## src/rtl/elevator_pkg.sv

```systemverilog
// elevator_pkg
// Shared types, constants and helpers for the elevator group controller.
//   car_state_e  : per-car FSM state encoding
//   PARK_TIMEOUT : idle cycles before an empty car returns to floor 0.
//                  Only used when ELEV_PARK_EN is defined.
//   floor_dist   : absolute floor distance used by the dispatcher
package elevator_pkg;

    typedef enum logic [1:0] {
        IDLE      = 2'd0,
        MOVE_UP   = 2'd1,
        MOVE_DOWN = 2'd2,
        DOOR_OPEN = 2'd3
    } car_state_e;

    localparam int PARK_TIMEOUT = 16;

    function automatic int floor_dist(input int a, input int b);
        return (a > b) ? (a - b) : (b - a);
    endfunction

endpackage

```

## src/rtl/elevator_car.sv

```systemverilog
// elevator_car
// One elevator car. It holds a SCAN-style FSM, a stop mask, a shared
// travel/door counter and, optionally, park-to-ground logic.
// Optional macro: ELEV_PARK_EN. When it is defined, a car that has been idle
// with an empty mask for PARK_TIMEOUT cycles moves down to floor 0 with its
// door kept closed.
// Ports:
//   clk, rst   : clock and synchronous active-high reset
//   set_en     : add a stop at set_floor on this edge
//   set_floor  : floor index of the stop to add
//   floor      : current floor
//   moving     : car is in MOVE_UP or MOVE_DOWN
//   dir_up     : last or current travel direction is up
//   door_open  : car is in DOOR_OPEN
//   mask       : pending stop mask, one bit per floor
module elevator_car
    import elevator_pkg::*;
#(
    parameter int NUM_FLOORS  = 8,
    parameter int MOVE_CYCLES = 2,
    parameter int DOOR_CYCLES = 4,
    localparam int FW = $clog2(NUM_FLOORS)
) (
    input  logic                  clk,
    input  logic                  rst,
    input  logic                  set_en,
    input  logic [FW-1:0]         set_floor,
    output logic [FW-1:0]         floor,
    output logic                  moving,
    output logic                  dir_up,
    output logic                  door_open,
    output logic [NUM_FLOORS-1:0] mask
);

    localparam int MAXC = (MOVE_CYCLES > DOOR_CYCLES) ? MOVE_CYCLES : DOOR_CYCLES;
    localparam int CW   = $clog2(MAXC + 1);
    localparam logic [CW-1:0] MOVE_LAST = CW'(MOVE_CYCLES - 1);
    localparam logic [CW-1:0] DOOR_LAST = CW'(DOOR_CYCLES - 1);
    localparam logic [FW-1:0] TOP_FLOOR = FW'(NUM_FLOORS - 1);

    car_state_e            state, state_n;
    logic [FW-1:0]         cur_floor, floor_n;
    logic [CW-1:0]         cnt, cnt_n;
    logic                  dir_q, dir_n;
    logic [NUM_FLOORS-1:0] stops, set_vec, clr_vec;
    logic                  clr_en, decide;
    logic [FW-1:0]         eval_f;
    logic                  eval_here, eval_above, eval_below;

`ifdef ELEV_PARK_EN
    localparam int IW = $clog2(PARK_TIMEOUT);
    localparam logic [IW-1:0] PARK_LAST = IW'(PARK_TIMEOUT - 1);
    logic          parking, park_n;
    logic [IW-1:0] idle_cnt;
`endif

    function automatic logic stops_above(input logic [NUM_FLOORS-1:0] m,
                                         input logic [FW-1:0] f);
        logic r;
        r = 1'b0;
        for (int i = 0; i < NUM_FLOORS; i++)
            if (m[i] && (i > int'(f))) r = 1'b1;
        return r;
    endfunction

    function automatic logic stops_below(input logic [NUM_FLOORS-1:0] m,
                                         input logic [FW-1:0] f);
        logic r;
        r = 1'b0;
        for (int i = 0; i < NUM_FLOORS; i++)
            if (m[i] && (i < int'(f))) r = 1'b1;
        return r;
    endfunction

    // The floor where the next decision is taken. For a moving car this is
    // the floor it is about to arrive at. For a stationary car it is the
    // floor it is on. The range guards keep the car inside the building.
    always_comb begin
        eval_f = cur_floor;
        if (state == MOVE_UP && cur_floor != TOP_FLOOR)
            eval_f = cur_floor + FW'(1);
        else if (state == MOVE_DOWN && cur_floor != '0)
            eval_f = cur_floor - FW'(1);
    end

    assign eval_here  = stops[eval_f];
    assign eval_above = stops_above(stops, eval_f);
    assign eval_below = stops_below(stops, eval_f);

    // Next-state logic. Arrival at a floor and the end of the door dwell
    // share one decision. That decision serves the current floor first, so a
    // request made while the door is open reopens the door. Otherwise the car
    // keeps its direction while stops lie ahead and reverses only when all
    // remaining stops are behind it.
    always_comb begin
        state_n = state;
        floor_n = cur_floor;
        cnt_n   = cnt;
        dir_n   = dir_q;
        clr_en  = 1'b0;
        decide  = 1'b0;
`ifdef ELEV_PARK_EN
        park_n  = parking;
`endif
        case (state)
            IDLE: begin
                if (eval_here) begin
                    state_n = DOOR_OPEN;
                    cnt_n   = '0;
                    clr_en  = 1'b1;
                end else if (eval_above) begin
                    state_n = MOVE_UP;
                    dir_n   = 1'b1;
                    cnt_n   = '0;
                end else if (eval_below) begin
                    state_n = MOVE_DOWN;
                    dir_n   = 1'b0;
                    cnt_n   = '0;
                end
`ifdef ELEV_PARK_EN
                else if (idle_cnt == PARK_LAST && cur_floor != '0) begin
                    state_n = MOVE_DOWN;
                    dir_n   = 1'b0;
                    cnt_n   = '0;
                    park_n  = 1'b1;
                end
`endif
            end
            MOVE_UP, MOVE_DOWN: begin
                if (cnt == MOVE_LAST) begin
                    floor_n = eval_f;
                    cnt_n   = '0;
                    decide  = 1'b1;
`ifdef ELEV_PARK_EN
                    if (stops != '0) park_n = 1'b0;
`endif
                end else begin
                    cnt_n = cnt + CW'(1);
                end
            end
            DOOR_OPEN: begin
                if (cnt == DOOR_LAST) begin
                    cnt_n  = '0;
                    decide = 1'b1;
                end else begin
                    cnt_n = cnt + CW'(1);
                end
            end
            default: state_n = IDLE;
        endcase

        if (decide) begin
            if (eval_here) begin
                state_n = DOOR_OPEN;
                clr_en  = 1'b1;
            end else if (dir_q ? eval_above : eval_below) begin
                state_n = dir_q ? MOVE_UP : MOVE_DOWN;
            end else if (dir_q ? eval_below : eval_above) begin
                state_n = dir_q ? MOVE_DOWN : MOVE_UP;
                dir_n   = ~dir_q;
            end
`ifdef ELEV_PARK_EN
            else if (park_n && eval_f != '0) begin
                state_n = MOVE_DOWN;
            end
`endif
            else begin
                state_n = IDLE;
            end
        end

`ifdef ELEV_PARK_EN
        if (state_n != MOVE_DOWN) park_n = 1'b0;
`endif
    end

    // The clear is applied after the set. If both hit the same bit in one
    // cycle, the door opening counts as serving that request.
    assign set_vec = set_en ? (NUM_FLOORS'(1) << set_floor) : '0;
    assign clr_vec = clr_en ? (NUM_FLOORS'(1) << eval_f)    : '0;

    always_ff @(posedge clk) begin
        if (rst) begin
            state     <= IDLE;
            cur_floor <= '0;
            cnt       <= '0;
            dir_q     <= 1'b1;
            stops     <= '0;
        end else begin
            state     <= state_n;
            cur_floor <= floor_n;
            cnt       <= cnt_n;
            dir_q     <= dir_n;
            stops     <= (stops | set_vec) & ~clr_vec;
        end
    end

`ifdef ELEV_PARK_EN
    // Counts consecutive idle cycles with nothing to do. The count saturates
    // so that a car already on floor 0 does not wrap around.
    always_ff @(posedge clk) begin
        if (rst) begin
            idle_cnt <= '0;
            parking  <= 1'b0;
        end else begin
            parking <= park_n;
            if (state == IDLE && state_n == IDLE && stops == '0)
                idle_cnt <= (idle_cnt == PARK_LAST) ? idle_cnt : idle_cnt + IW'(1);
            else
                idle_cnt <= '0;
        end
    end
`endif

    assign floor     = cur_floor;
    assign moving    = (state == MOVE_UP) || (state == MOVE_DOWN);
    assign dir_up    = dir_q;
    assign door_open = (state == DOOR_OPEN);
    assign mask      = stops;

endmodule

```

## src/rtl/elevator_group_ctrl.sv

```systemverilog
// elevator_group_ctrl
// Multi-car elevator group. Each hall request is given to the nearest car;
// a tie goes to the lowest car index. A request for a floor that is already
// pending in any car is absorbed. A request for an out-of-range floor is
// dropped and flagged on req_err.
// Optional macro: ELEV_PARK_EN. It enables the park-to-ground behaviour in
// every car.
// Ports:
//   clk, rst   : clock and synchronous active-high reset
//   req_valid  : hall request valid
//   req_floor  : requested floor index
//   req_ready  : request accept, low only while rst is high
//   req_err    : one-cycle pulse after an out-of-range request is accepted
//   car_floor  : current floor per car, car i at [i*FW +: FW]
//   car_moving : car is travelling
//   car_dir_up : last or current direction is up
//   door_open  : car door is open
module elevator_group_ctrl
    import elevator_pkg::*;
#(
    parameter int NUM_CARS    = 3,
    parameter int NUM_FLOORS  = 8,
    parameter int MOVE_CYCLES = 2,
    parameter int DOOR_CYCLES = 4,
    localparam int FW = $clog2(NUM_FLOORS)
) (
    input  logic                   clk,
    input  logic                   rst,
    input  logic                   req_valid,
    input  logic [FW-1:0]          req_floor,
    output logic                   req_ready,
    output logic                   req_err,
    output logic [NUM_CARS*FW-1:0] car_floor,
    output logic [NUM_CARS-1:0]    car_moving,
    output logic [NUM_CARS-1:0]    car_dir_up,
    output logic [NUM_CARS-1:0]    door_open
);

    logic [FW-1:0]         floor_arr [NUM_CARS];
    logic [NUM_FLOORS-1:0] mask_arr  [NUM_CARS];
    logic [NUM_CARS-1:0]   set_en;
    logic                  accept, in_range, absorbed;
    int                    best_idx, best_d;

    assign req_ready = ~rst;
    assign accept    = req_valid & req_ready;
    assign in_range  = int'(req_floor) < NUM_FLOORS;

    // Dispatcher. It uses a strict less-than, so the first car found at the
    // minimum distance keeps the request. Car state is ignored on purpose.
    always_comb begin
        absorbed = 1'b0;
        best_idx = 0;
        best_d   = NUM_FLOORS;
        for (int i = 0; i < NUM_CARS; i++) begin
            if (in_range && mask_arr[i][req_floor]) absorbed = 1'b1;
            if (floor_dist(int'(floor_arr[i]), int'(req_floor)) < best_d) begin
                best_d   = floor_dist(int'(floor_arr[i]), int'(req_floor));
                best_idx = i;
            end
        end
        for (int i = 0; i < NUM_CARS; i++)
            set_en[i] = accept & in_range & ~absorbed & (best_idx == i);
    end

    always_ff @(posedge clk) begin
        if (rst) req_err <= 1'b0;
        else     req_err <= accept & ~in_range;
    end

    for (genvar i = 0; i < NUM_CARS; i++) begin : g_car
        elevator_car #(
            .NUM_FLOORS  (NUM_FLOORS),
            .MOVE_CYCLES (MOVE_CYCLES),
            .DOOR_CYCLES (DOOR_CYCLES)
        ) u_car (
            .clk       (clk),
            .rst       (rst),
            .set_en    (set_en[i]),
            .set_floor (req_floor),
            .floor     (floor_arr[i]),
            .moving    (car_moving[i]),
            .dir_up    (car_dir_up[i]),
            .door_open (door_open[i]),
            .mask      (mask_arr[i])
        );
        assign car_floor[i*FW +: FW] = floor_arr[i];
    end

endmodule

```

## config.mk

```make
export PLATFORM = asap7
export DESIGN_NAME = elevator_group_ctrl
export DESIGN_NICKNAME = d
export VERILOG_FILES = /design/src/rtl/elevator_pkg.sv /design/src/rtl/elevator_car.sv /design/src/rtl/elevator_group_ctrl.sv
export SDC_FILE = /design/constraint.sdc
export NUM_CORES = 1
export LEC_CHECK = 0
export BUFFER_PORTS_ARGS = -buffer_cell BUFx2_ASAP7_75t_R
export CELL_PAD_IN_SITES_DETAIL_PLACEMENT = 0
export CELL_PAD_IN_SITES_GLOBAL_PLACEMENT = 1
export CORE_ASPECT_RATIO = 1.25
export CORE_MARGIN = 1
export CORE_UTILIZATION = 53
export CORNER = WC
export CTS_BUF_LIST = BUFx4_ASAP7_75t_R BUFx8_ASAP7_75t_R BUFx16f_ASAP7_75t_R
export CTS_CLUSTER_SIZE = 24
export DETAILED_ROUTE_END_ITERATION = 12
export GPL_TIMING_DRIVEN = 0
export HOLD_SLACK_MARGIN = 12.0
export PLACE_DENSITY_LB_ADDON = 0.1
export SETUP_SLACK_MARGIN = 20.0
export SYNTH_ARGS = -nofsm -noshare
export SYNTH_HDL_FRONTEND = slang
export SYNTH_SLANG_ARGS = --single-unit
```

## constraint.sdc

```tcl
# times in ps, capacitances in fF
create_clock -name clk -period 1080 [get_ports clk]
set_clock_uncertainty 20 [all_clocks]
set_input_delay 162 -clock clk [delete_from_list [all_inputs] [get_ports clk]]
set_output_delay 162 -clock clk [all_outputs]
set_load 2 [all_outputs]
```

## Word level (Yosys, flattened, before mapping)

Cells that the tools add are included.

| cells by class | value |
|---|---|
| add/sub/neg operators | 15 |
| magnitude comparators | 52 |
| equality and inequality tests | 23 |
| shift operators | 4 |
| mux-type cells | 175 |
| bitwise gates (word level) | 19 |
| reduce and logical (&&, ||, !) cells | 73 |

Operator list:

| cell | count |
|---|---|
| 2-to-1 mux 32 bit | 6 |
| 2-to-1 mux 1 bit | 100 |
| < comparator 32 bit | 2 |
| 2-to-1 mux 3 bit | 21 |
| 2-to-1 mux 2 bit | 30 |
| logical AND 1 bit | 48 |
| 2-to-1 mux 8 bit | 6 |
| greater-than comparator 3 bit (first input constant) | 12 |
| == test 32 x 2 -> 1 bit (second input constant) | 1 |
| == test 32 x 3 -> 1 bit (second input constant) | 1 |
| zero test 32 bit | 1 |
| < comparator 32 x 5 -> 1 bit (second input constant) | 1 |
| left shift 1 x 3 -> 8 bit (first input constant) | 4 |
| < comparator 3 bit (first input constant) | 9 |
| case mux 3 bit (3 select lines) | 3 |
| AND 8 bit | 3 |
| inverter 8 bit | 3 |
| bitwise OR 8 bit | 3 |
| subtractor 3 x 3 -> 4 bit | 6 |
| adder 3 x 1 -> 3 bit (second input constant) | 6 |
| binary-select mux 1 bit (select 3 bit) | 6 |
| greater-than comparator 2 x 3 -> 1 bit (first input constant) | 6 |
| < comparator 1 x 3 -> 1 bit (first input constant) | 6 |
| < comparator 2 x 3 -> 1 bit (first input constant) | 6 |
| other kinds (20) | 71 |

| word-level totals | value |
|---|---|
| register bits | 51 |
| bits of input ports | 6 |
| output and inout port bits | 20 |
| word-level logic and storage cells | 376 |

## Longest topological paths before layout

Gate-level depths: netlist (run 1).

| logic depth | value |
|---|---|
| depth in word-level cells | 21 |
| gate-level depth with buffers | 16 |
| gate-level depth less buffers | 12 |

## Modules after synthesis

From an unflattened synthesis (run 1), not the netlist that was laid out.

| second synthesis, totals | value |
|---|---|
| cell total of the unflattened synthesis | 652 |
| area, all modules | 76.851 µm² |

Modules (own cells, without submodules):

| module | times used | cells an instance | area an instance (µm²) | seq. area each (µm²) |
|---|---|---|---|---|
| elevator_car | 3 | 175 | 21.156 | 4.957 |
| elevator_group_ctrl | 1 | 127 | 13.384 | 0.000 |

## Least setup slack after synthesis (run 1)

OpenSTA, ideal clock, no wires.

| path | value |
|---|---|
| path kind | input to register |
| start | input port req_floor[0] |
| end | register g_car[0].u_car.stops[2] |
| setup time | 29.8 ps |
| arrival time | 757.2 ps |
| data required time | 1,030.2 ps |
| path slack | 273.0 ps |
| stages | 15 |
| path buffers | 3 |
| path through | BUFx2 BUFx2 OA211x2 AO21x1 FAx1 OA31x2 NAND2x1 OA21x2 AND3x1 OR5x1 AO221x1 AO21x1 BUFx6f OA21x2 AOI211x1 |

| on the way | value |
|---|---|
| cells in the longest elaborated chain, start to end | 13 |
| elaborated cells between the ends (all ways) | 36 |
| classes of those cells | add/sub (6); order compare (6); shift (1); mux (17); bitwise (5); reduce/logical (1) |

RTL lines:

| what | line | source |
|---|---|---|
| start, declared | elevator_group_ctrl.sv:30 | `input logic [FW-1:0] req_floor,` |
| subtractor 3 x 3 -> 4 bit / greater-than comparator 3 bit (equally long branches) | elevator_pkg.sv:19 | `return (a > b) ? (a - b) : (b - a);` |
| 2-to-1 mux 32 bit | elevator_pkg.sv:19 |  |
| < comparator 32 x 5 -> 1 bit | elevator_group_ctrl.sv:57 | `if (floor_dist(int'(floor_arr[i]), int'(req_floor)) < best_d) begin` |
| 2-to-1 mux 32 bit | elevator_group_ctrl.sv:57 |  |
| < comparator 32 bit | elevator_group_ctrl.sv:57 |  |
| 2-to-1 mux 32 bit | elevator_group_ctrl.sv:57 |  |
| < comparator 32 bit | elevator_group_ctrl.sv:57 |  |
| 2-to-1 mux 32 bit | elevator_group_ctrl.sv:57 |  |
| zero test 32 bit | elevator_group_ctrl.sv:63 | `set_en[i] = accept & in_range & ~absorbed & (best_idx == i);` |
| AND 1 bit | elevator_group_ctrl.sv:63 |  |
| 2-to-1 mux 8 bit * | elevator_car.sv:179 | `assign set_vec = set_en ? (NUM_FLOORS'(1) << set_floor) : '0;` |
| bitwise OR 8 bit * | elevator_car.sv:194 | `stops <= (stops \| set_vec) & ~clr_vec;` |
| AND 8 bit * | elevator_car.sv:194 |  |
| end signal, assigned | elevator_car.sv:194 |  |
| end, declared | elevator_car.sv:45 | `logic [NUM_FLOORS-1:0] stops, set_vec, clr_vec;` |

Mark *: on every way between the ends. The rest lies on a longest branch, timed or not. The select of a mux whose other input is x is not followed.
A chain may end at the register's enable or synchronous reset.

## Worst setup path after layout (run 1)

| path | value |
|---|---|
| start | input port req_floor[1] |
| end | register g_car[0].u_car.stops[4] |

Same word-level chain as after synthesis.

==> results of run 1 <==
## layout by cell type, fill, tap and decap left out, types with 16 or more instances in the layout
cell type	count
AO21x1	62
INVx1	52
AND2x2	30
NOR2x1	22
AND4x1	16
OR3x1	48
NAND2x1	45
OA211x2	24
AND3x1	43
DFFHQNx1	51
OR2x2	19
BUFx2	74
OA21x2	38
## layout make-up
class                           count  area (sq um)
Buffer                             66          5.28
Clock buffer                        7         0.787
Clock inverter                      1         0.102
Fill cell                         858          60.0
Inverter                           56          2.52
Multi-Input combinational cell    489          53.4
Sequential cell                    51          14.9
Tap cell                           98          2.86
Tie cell                            1        0.0437
Timing Repair Buffer               22          1.60
## path summary, 6_finish.rpt
path | startpoint | endpoint | slack, ps | depth (start not counted)
worst max register to register | g_car[1].u_car.floor[1] | g_car[0].u_car.mask[4] | 295 | 13
worst min-delay path | g_car[0].u_car.mask[0] | g_car[0].u_car.mask[0] | 73 | 1
worst max-delay path | req_floor[1] | g_car[0].u_car.mask[4] | 292 | 14
worst min register to register | g_car[0].u_car.mask[0] | g_car[0].u_car.mask[0] | 73 | 1
## stage by stage
step / instances / util / instance area, sq um / hold WS (ps)
after detailed placement: 783 / 0.570 / 80.6 / 70.9
after CTS: 791 / 0.576 / 81.5 / 71.1
after floorplan: 663 / - / 76.2 / 63.1
after global routing: 791 / 0.576 / 81.5 / 77.0
final: 791 / 0.576 / 81.5 / 73.0
after global placement: 783 / 0.570 / 80.6 / 71.4
## critical path, cell delays in order
cell and delay, ps:
BUFx2 48, BUFx2 62, INVx1 57, FAx1 67
NOR2x1 27, AO22x1 51, OR3x1 59, AND3x1 33
OR5x1 70, AO221x1 52, AO21x1 40, BUFx6f 34
OA21x2 40, AOI211x1 22
## sequential cells by signal, indices dropped and copies added (netlist names)
signal              count
g_car.u_car.cnt         9
g_car.u_car.state       6
g_car.u_car.dir_up      3
g_car.u_car.floor       9
g_car.u_car.mask       24
## metal layers
layer / track usage / wire [um]
M2: 0.213 / 602
M4: 0.0149 / 101
M5: 0.0230 / 45
M3: 0.242 / 954
M6: 0 / 0
M7: 0 / 0
## cells by family after synthesis
logic type | count (synthesis) | synth area share
XOR/XNOR | 14 | 0.0295
AO/OA/AOI/OAI | 229 | 0.367
buffers and inverters | 122 | 0.102
other | 1 | 0.000574
AND/OR/NAND/NOR | 239 | 0.288
adder cells (fa/ha/maj) | 7 | 0.0168
flip-flops | 51 | 0.195
## power breakdown
group / total, W / internal, W / switching [W]
logic: 0.000139 / 0.0000635 / 0.0000740
clock network: 0.0000254 / 0.0000108 / 0.0000146
registers: 0.0000591 / 0.0000525 / 0.00000645
total: 0.000223 / 0.000127 / 0.0000950
==> out/metrics.csv, run 1 <==
stage,metric,value,unit
yosys,synth_cells,663,
placed_design,portBuffers,22,
hold_path,hp-class,flip-flop to flip-flop,
yosys,ys.flop_type,DFFHQNx1,
routing,dr.pass1.iters,4,
power_and_ir_drop,total_power,0.000223,W
global_routing,grt_pass1_vias,5824,
yosys,synth_seq_cells,51,
die,row_count,49,
die,die_height,15.4,um
yosys,synth.yosys.seq_area_share,0.195,
routing,first_iter_violations,167,
status,status,"complete, no violations",
yosys,synthTopCellsByArea,"DFFHQNx1 (20%), AO21x1 (7.1%), OR3x1 (5.5%), NAND2x1 (5.2%), OA21x2 (5.1%)",
sta,relSlewSlack,0.568,
power_and_ir_drop,powerDensity,2740,mW/mm^2
yosys,synth_most_common_cell,AO21x1,
yosys,synth_async_sr_flop_share,0,
die,initial_core_util,0.538,
cts,cts_tree,built,
cts,cts_setup_buffers,0,
die,core_region_area,141,sq um
final_layout,drive_gt1_frac,0.361,
yosys,synth_cell_types,46,
routing,viasPerCell,7.86,
yosys,synth.avg_cell_area,0.115,sq um
sta,rsz0062_at_grt,false,
cts,insertion_delay,87,ps
placed_design,dp_hpwl,1320,um
routing,vias,6220,
global_routing,grt_util_all_layers,0.104,
die,die-area,196,sq um
sta,finalHoldViolations,0,
yosys,yosys.area.top_type,DFFHQNx1,
power_and_ir_drop,ir_worst_vdd,1.25,mV
cts,h-tree-depth,2,
routing,wl_per_cell,2.15,um
global_routing,grt_remaining_overflow,0,
die,die_w,12.7,um
worst_setup_path,cp-start-kind,primary input,
die,pin_count,26,
yosys,synth_warnings,1,
global_routing,grt_pass1_wl,2710,um
power_and_ir_drop,leakagePower,1130,nW
cts,hold_buffers,0,
routing,ant_nets,0,
sta,layout_setup_ws,292,ps
worst_setup_path,path_max_fanout,10,
global_routing,grt_max_degree,16,
worst_setup_path,critical_path_class,primary input to flip-flop,
yosys,syn_area,76.2,sq um
placed_design,place_ws,211,ps
job,maxCapViolCount,0,
routing,wirelength,1700,um
yosys,yosysTopAreaCellShare,0.195,
cts,ctsResizeCount,0,
sta,setup_tns,0,ps
sta,min_period_over_period,0.730,
cts,cts_buffers,5,
sta,max_freq,1270,MHz
sta,period_needed,788,ps
sta,setup_viol,0,
yosys,synth_common_cells,"AO21x1 (62), BUFx2 (52), INVx1 (52)",
final_layout,syn2layout_area_growth,7.03,%
worst_setup_path,crit_required,1122,ps
worst_setup_path,critPathArrivalTime,830,ps
placed_design,routabilityCongestion,0.615,
routing,drcViolationCount,0,
cts,clockBufferDepth,2,
cts,cts.sinks,51,
sta,worstMarginPinSlew,138,ps
cts,clkTransAtPathRegs,43,ps
sta,slew_viol_final,0,
final_layout,layout.nets,703,
yosys,synth_nets,674,
worst_setup_path,worst_setup_path_end_kind,flip-flop,
cts,ctsRootBufferMaster,BUFx4,
final_layout,diodes,0,
Note: power is estimated with default switching activity, not from simulation.
==> inputs of run 2 (changes only) <==
--- a/config.mk
+++ b/config.mk
@@ -10,7 +10,7 @@
 export CELL_PAD_IN_SITES_GLOBAL_PLACEMENT = 1
 export CORE_ASPECT_RATIO = 1.25
 export CORE_MARGIN = 1
-export CORE_UTILIZATION = 53
+export CORE_UTILIZATION = 49
 export CORNER = WC
 export CTS_BUF_LIST = BUFx4_ASAP7_75t_R BUFx8_ASAP7_75t_R BUFx16f_ASAP7_75t_R
 export CTS_CLUSTER_SIZE = 24
==> constraint.sdc (replaced) <==
# times in ps, capacitances in fF
create_clock -name clk -period 826 [get_ports clk]
set_clock_uncertainty 20 [all_clocks]
set_input_delay 123.9 -clock clk [delete_from_list [all_inputs] [get_ports clk]]
set_output_delay 123.9 -clock clk [all_outputs]
set_load 2 [all_outputs]
==> run 2 against run 1 <==
  * Non-clock buffer count did not move
  * Critical path depth fell by 1
  * Sequential share of layout area barely moved
  * Global-route usage fell by 0.19 points
  * Clock power rose by 22%
  * Core utilization fell by 4.4 points
  * Die area rose by 7.0%
  * Clock-buffer cell count fell by 1
  * Largest cell class unchanged
==> out/metrics.csv, run 2 (synthesized netlist as in run 1, its figures left out) <==
stage,metric,value,unit,change
sta,setup_tns,0,ps,unchanged
global_routing,grt_util_all_layers,0.102,,was 0.104
final_layout,largest_reg_flops,24,,unchanged
placed_design,dp_hpwl,1380,um,was 1320 um
worst_setup_path,slowest_delay,118,ps,was 70 ps
cts,cts_tree,built,,unchanged
routing,wirelength,1740,um,was 1700 um
sta,finalHoldViolations,0,,unchanged
sta,setup_viol,0,,unchanged
global_routing,grt_remaining_overflow,0,,unchanged
final_layout,layout.nets,703,,unchanged
sta,worstMarginPinSlew,123,ps,was 138 ps
sta,relSlewSlack,0.615,,was 0.568
sta,max_freq,1280,MHz,
routing,first_iter_violations,122,,was 167
cts,cts.sinks,51,,unchanged
status,status,"complete, no violations",,unchanged
final_layout,stdcell_area,81.5,sq um,about the same
final_layout,layout_common_cells,"BUFx2 (74), AO21x1 (62), INVx1 (52)",,unchanged
die,die_height,15.9,um,was 15.4 um
cts,hold_buffers,0,,unchanged
routing,drcViolationCount,0,,unchanged
worst_setup_path,crit_required,872,ps,was 1122 ps
cts,ctsResizeCount,0,,unchanged
sta,slew_viol_final,0,,unchanged
job,maxCapViolCount,0,,unchanged
final_layout,diodes,0,,unchanged
cts,ctsRootBufferMaster,BUFx4,,unchanged
cts,h-tree-depth,2,,unchanged
worst_setup_path,slowest_stage,DFFHQNx1,,was OR5x1
routing,m2_length,604,um,was 602 um
routing,wl_per_cell,2.19,um,was 2.15 um
global_routing,grt_pass1_vias,5732,,was 5824
die,die_w,13.2,um,was 12.7 um
die,die-area,210,sq um,was 196 sq um
worst_setup_path,critical_path_class,flip-flop to flip-flop,,was primary input to flip-flop
worst_setup_path,cp-start-kind,flip-flop,,was primary input
worst_setup_path,critPathArrivalTime,825,ps,was 830 ps
die,core_region_area,153,sq um,was 141 sq um
routing,m4_wirelength,103,um,was 101 um
final_layout,multi_input_area,53.4,sq um,unchanged
routing,ant_nets,0,,unchanged
global_routing,grt_max_degree,15,,was 16
final_layout,postLayoutCoreUtil,0.532,,was 0.576
cts,cts_setup_buffers,0,,unchanged
worst_setup_path,path_max_fanout,10,,unchanged
routing,dr.pass1.iters,4,,unchanged
placed_design,routabilityCongestion,0.601,,was 0.615
cts,clockBufferDepth,2,,unchanged
die,row_count,51,,was 49
sta,min_period_over_period,0.943,,
cts,cts_buffers,5,,unchanged
placed_design,portBuffers,22,,unchanged
power_and_ir_drop,powerDensity,3550,mW/mm^2,was 2740 mW/mm^2
final_layout,fillers,880,,was 858
sta,period_needed,779,ps,
routing,viasPerCell,7.74,,was 7.86
final_layout,final_common_cell,BUFx2,,unchanged
routing,vias,6143,,was 6220
power_and_ir_drop,ir_worst_vdd,2.10,mV,was 1.25 mV
die,initial_core_util,0.497,,was 0.538
sta,rsz0062_at_grt,false,,unchanged
routing,dr_wl_m3,996,um,was 954 um
placed_design,placed_area,80.7,sq um,was 80.6 sq um
hold_path,hp-class,primary input to flip-flop,,was flip-flop to flip-flop
cts,clkTransAtPathRegs,44,ps,was 43 ps
global_routing,grt_pass1_wl,2760,um,was 2710 um
die,pin_count,26,,unchanged
sta,whs,73.2,ps,was 73.0 ps
final_layout,drive_gt1_frac,0.360,,was 0.361
worst_setup_path,path_cells,BUFx2 -> INVx1 -> FAx1 -> NOR2x1 -> AO22x1 -> OR3x1 -> AND3x1 -> OR5x1 -> AO221x1 -> AO21x1 -> BUFx6f -> OA21x2 -> AOI211x1,,was BUFx2 -> BUFx2 -> INVx1 -> FAx1 -> NOR2x1 -> AO22x1 -> OR3x1 -> AND3x1 -> OR5x1 -> AO221x1 -> AO21x1 -> BUFx6f -> OA21x2 -> AOI211x1
final_layout,syn2layout_area_growth,6.99,%,was 7.03%
final_layout,seq_area,14.9,sq um,unchanged
power_and_ir_drop,leakagePower,1130,nW,about the same
worst_setup_path,worst_setup_path_end_kind,flip-flop,,unchanged
cts,insertion_delay,88,ps,was 87 ps
[run 2: metrics by stage]
step | setup WS [ps] | power (W) | std cells
floorplan | 57.1 | 0.000237 | 663
global placement | 0.915 | 0.000258 | 787
detailed placement | -1.36 | 0.000260 | 787
CTS | 48.4 | 0.000289 | 794
global route | 23.1 | 0.000300 | 794
finish | 46.9 | 0.000289 | 794
[run 2: worst paths after layout]
path,startpoint,end,slack [ps],cells past startpoint
setup / recovery,g_car[1].u_car.floor[1],g_car[0].u_car.mask[4],47,13
hold / removal,rst,g_car[2].u_car.mask[1],73,3
setup reg to reg,g_car[1].u_car.floor[1],g_car[0].u_car.mask[4],47,13
hold reg to reg,g_car[0].u_car.mask[0],g_car[0].u_car.mask[0],74,1
[run 2: routing by layer]
layer	global-route usage	share of wire	up-vias
M7	0	0	-
M6	0	0	0
M5	0.0168	0.018	0
M3	0.247	0.57	283
M1	-	-	2434
M2	0.201	0.35	3388
M4	0.0189	0.059	38
[run 2: area by class of cell]
cell class / instances / share of cell area
well taps: 102 / 0.0365
tie cells: 1 / 0.000537
repair buffers: 22 / 0.0197
clock inverters: 1 / 0.000716
multi-input cells: 489 / 0.656
inverters: 56 / 0.0310
clock buffers: 6 / 0.00841
plain buffers: 66 / 0.0648
flip-flops and latches: 51 / 0.183
[run 2: report_power, final]
group          internal, W  leakage (nW)  switching (W)
combinational    0.0000830           984      0.0000971
clock            0.0000121          12.3      0.0000190
sequential       0.0000687           132     0.00000821
total             0.000164          1130       0.000124
[run 2: worst max-delay path, delay by kind of cell (launching register included)]
| kind | cells | cell delay [ps] |
|---|---|---|
| buffers and inverters | 3 | 159 |
| DFF | 1 | 118 |
| AOI/OAI and AO/OA | 5 | 202 |
| adders and majority gates | 1 | 68 |
| and+or+nand+nor | 4 | 188 |
==> inputs of run 3 (changes only) <==
--- a/config.mk
+++ b/config.mk
@@ -5,6 +5,7 @@
 export SDC_FILE = /design/constraint.sdc
 export NUM_CORES = 1
 export LEC_CHECK = 0
+export ABC_AREA = 1
 export BUFFER_PORTS_ARGS = -buffer_cell BUFx2_ASAP7_75t_R
 export CELL_PAD_IN_SITES_DETAIL_PLACEMENT = 0
 export CELL_PAD_IN_SITES_GLOBAL_PLACEMENT = 1
==> run 3 against run 2 <==
  * Clock-buffer cell count fell by 1
  * Routed wire length rose by 1.2%
  * Core utilization fell by 0.23 points
  * Synthesized area rose by 15%
  * Via count rose by 3.5%
  * Synthesized cell count rose by 20%
  * Die area rose by 13%
  * Design area rose by 15%
  * Sequential share of layout area fell by 2.3 points
  * Fmax rose by 1.1%
  * Global-route usage fell by 0.78 points
  * Combinational power fell by 72%
  * Critical endpoint is now g_car[1].u_car.mask[6]
==> out/metrics.csv, run 3 <==
stage,metric,value,unit,change
cts,cts_tree,built,,unchanged
cts,clockBufferDepth,2,,unchanged
yosys,synth_most_common_cell,INVx1,,was AO21x1
sta,rsz0062_at_grt,false,,unchanged
final_layout,layout_common_cells,"INVx1 (109), AOI21x1 (97), NAND2x1 (88)",,"was BUFx2 (74), AO21x1 (62), INVx1 (52)"
die,row_count,55,,was 51
die,die_height,16.9,um,was 15.9 um
status,status,"complete, no violations",,unchanged
placed_design,dp.cells,926,,was 787
final_layout,drive_gt1_frac,0.235,,was 0.360
power_and_ir_drop,ir_worst_vdd,0.639,mV,was 2.10 mV
worst_setup_path,path_max_fanout,10,,unchanged
die,die-area,236,sq um,was 210 sq um
die,die_w,14.0,um,was 13.2 um
die,core_region_area,176,sq um,was 153 sq um
routing,ant_nets,0,,unchanged
yosys,synth_cells,794,,was 663
routing,vias,6360,,was 6143
cts,clkTransAtPathRegs,49,ps,was 44 ps
routing,wl_per_cell,1.88,um,was 2.19 um
power_and_ir_drop,leakagePower,1280,nW,was 1130 nW
sta,whs,57.7,ps,was 73.2 ps
global_routing,grt_util_all_layers,0.0938,,was 0.102
yosys,synth.yosys.seq_area_share,0.170,,was 0.195
cts,cts_buffers,5,,unchanged
global_routing,grt_pass1_wl,2890,um,was 2760 um
sta,relSlewSlack,0.389,,was 0.615
yosys,synth_common_cells,"INVx1 (109), AOI21x1 (97), NAND2x1 (88)",,"was AO21x1 (62), BUFx2 (52), INVx1 (52)"
cts,cts_setup_buffers,0,,unchanged
yosys,yosys.area.top_type,DFFHQNx1,,unchanged
placed_design,routabilityCongestion,0.579,,was 0.601
cts,ctsRootBufferMaster,BUFx4,,unchanged
power_and_ir_drop,powerDensity,1560,mW/mm^2,was 3550 mW/mm^2
yosys,synth.avg_cell_area,0.110,sq um,was 0.115 sq um
sta,slew_viol_final,0,,unchanged
worst_setup_path,crit_required,873,ps,was 872 ps
cts,cts.sinks,51,,unchanged
final_layout,stdcell_area,93.4,sq um,was 81.5 sq um
sta,setup_tns,0,ps,unchanged
die,initial_core_util,0.496,,was 0.497
placed_design,dp_hpwl,1480,um,was 1380 um
final_layout,layout.nets,834,,was 703
placed_design,place_ws,-42.3,ps,was -1.36 ps
routing,wirelength,1760,um,was 1740 um
sta,min_period_over_period,0.933,,was 0.943
placed_design,portBuffers,22,,unchanged
worst_setup_path,worst_setup_path_end_kind,flip-flop,,unchanged
worst_setup_path,critPathArrivalTime,818,ps,was 825 ps
yosys,synth_warnings,1,,unchanged
job,maxCapViolCount,0,,unchanged
global_routing,grt_remaining_overflow,0,,unchanged
yosys,ys.flop_type,DFFHQNx1,,unchanged
global_routing,grt_pass1_vias,6037,,was 5732
yosys,yosysTopAreaCellShare,0.170,,was 0.195
sta,max_freq,1300,MHz,was 1280 MHz
routing,viasPerCell,6.81,,was 7.74
final_layout,final_common_cell,INVx1,,was BUFx2
cts,h-tree-depth,2,,unchanged
global_routing,grt_max_degree,19,,was 15
cts,insertion_delay,90,ps,was 88 ps
yosys,synth_nets,805,,was 674
routing,drcViolationCount,0,,unchanged
cts,hold_buffers,0,,unchanged
sta,period_needed,770,ps,was 779 ps
routing,dr.pass1.iters,3,,was 4
worst_setup_path,critical_path_class,primary input to flip-flop,,was flip-flop to flip-flop
worst_setup_path,cp-start-kind,primary input,,was flip-flop
cts,ctsResizeCount,0,,unchanged
yosys,syn_area,87.6,sq um,was 76.2 sq um
routing,first_iter_violations,133,,was 122
sta,finalHoldViolations,0,,unchanged
sta,setup_viol,0,,unchanged
sta,layout_setup_ws,55.6,ps,was 46.9 ps
hold_path,hp-class,flip-flop to flip-flop,,was primary input to flip-flop
yosys,synth_seq_cells,51,,unchanged
die,pin_count,26,,unchanged
sta,worstMarginPinSlew,196,ps,was 123 ps
placed_design,placed_area,92.4,sq um,was 80.7 sq um
final_layout,fin_cells,934,,was 794
yosys,synth_async_sr_flop_share,0,,unchanged
yosys,synth_cell_types,38,,was 46
final_layout,diodes,0,,unchanged
final_layout,largest_reg_flops,24,,unchanged
yosys,synthTopCellsByArea,"DFFHQNx1 (17%), AOI21x1 (13%), OAI21x1 (9.1%), NAND2x1 (8.8%), NOR2x1 (7.6%)",,"was DFFHQNx1 (20%), AO21x1 (7.1%), OR3x1 (5.5%), NAND2x1 (5.2%), OA21x2 (5.1%)"
final_layout,syn2layout_area_growth,6.71,%,was 6.99%
-- run 3: changes by cell type after synthesis, moves of 14 or more --
cell,change
INVx1,+57
AND4x1,-15
NAND3x1,+27
AO32x1,-14
AND3x1,-24
OR2x2,-16
OA211x2,-23
OR3x1,-34
AO21x1,-18
NOR2x1,+54
AOI21x1,+87
NAND2x1,+43
BUFx2,-32
OAI21x1,+54
-- run 3: layer usage --
metal | global-route usage | wire (um) | share of wire | vias up
M1 | - | - | - | 2606
M4 | 0.0139 | 71 | 0.040 | 24
M3 | 0.213 | 960 | 0.55 | 171
M5 | 0.0149 | 24 | 0.014 | 0
M7 | 0 | 0 | 0 | -
M2 | 0.206 | 698 | 0.40 | 3559
M6 | 0 | 0 | 0 | 0
-- run 3: logic make-up after synthesis --
logic type                 Yosys count  share of synthesized area
and+or+nand+nor                    294                      0.339
AOI/OAI and AO/OA                  255                      0.329
buffers and inverters              175                      0.127
DFF                                 51                      0.170
xor gates and xnor gates            11                     0.0201
adders and majority gates            7                     0.0147
other                                1                   0.000500
-- run 3: critical path, stage by stage --
cell and delay, ps:
BUFx2 35, BUFx3 42, BUFx3 45, INVx1 58, FAx1 110, INVx1 30
NAND2x1 24, NAND2x1 43, AOI21x1 23, OAI21x1 54, NOR2x1 44, OAI21x1 26
NAND2x1 19, AOI21x1 21, BUFx6f 37, BUFx12f 35, NAND3x1 20, AOI21x1 21
-- run 3: cell type report --
| class | count | area (sq um) |
|---|---|---|
| fillers | 1015 | 83.0 |
| clock buffers | 5 | 0.510 |
| multi-input cells | 567 | 61.5 |
| plain buffers | 42 | 4.52 |
| repair buffers | 22 | 1.60 |
| well taps | 110 | 3.21 |
| inverters | 133 | 6.58 |
| clock inverters | 3 | 0.554 |
| flip-flops and latches | 51 | 14.9 |
| tie cells | 1 | 0.0437 |
-- run 3: path summary, 6_finish.rpt --
check	start	end	slack (ps)	depth (start not counted)
worst max-delay path	req_floor[1]	g_car[1].u_car.mask[6]	56	18
worst min register to register	g_car[0].u_car.mask[1]	g_car[0].u_car.mask[1]	58	1
worst min-delay path	g_car[0].u_car.mask[1]	g_car[0].u_car.mask[1]	58	1
worst max register to register	g_car[1].u_car.floor[1]	g_car[1].u_car.mask[6]	98	16
-- run 3: stage by stage --
step / power [W] / utilization
after detailed placement: 0.000115 / 0.524
after floorplan: 0.000109 / -
final: 0.000145 / 0.530
after global routing: 0.000150 / 0.530
after CTS: 0.000146 / 0.530
after global placement: 0.000114 / 0.524
-- run 3: where the power goes --
part	leakage, nW	internal (W)	switching (W)
logic	1140	0.0000191	0.0000306
clock network	14.2	0.0000110	0.0000224
registers	131	0.0000594	0.00000159
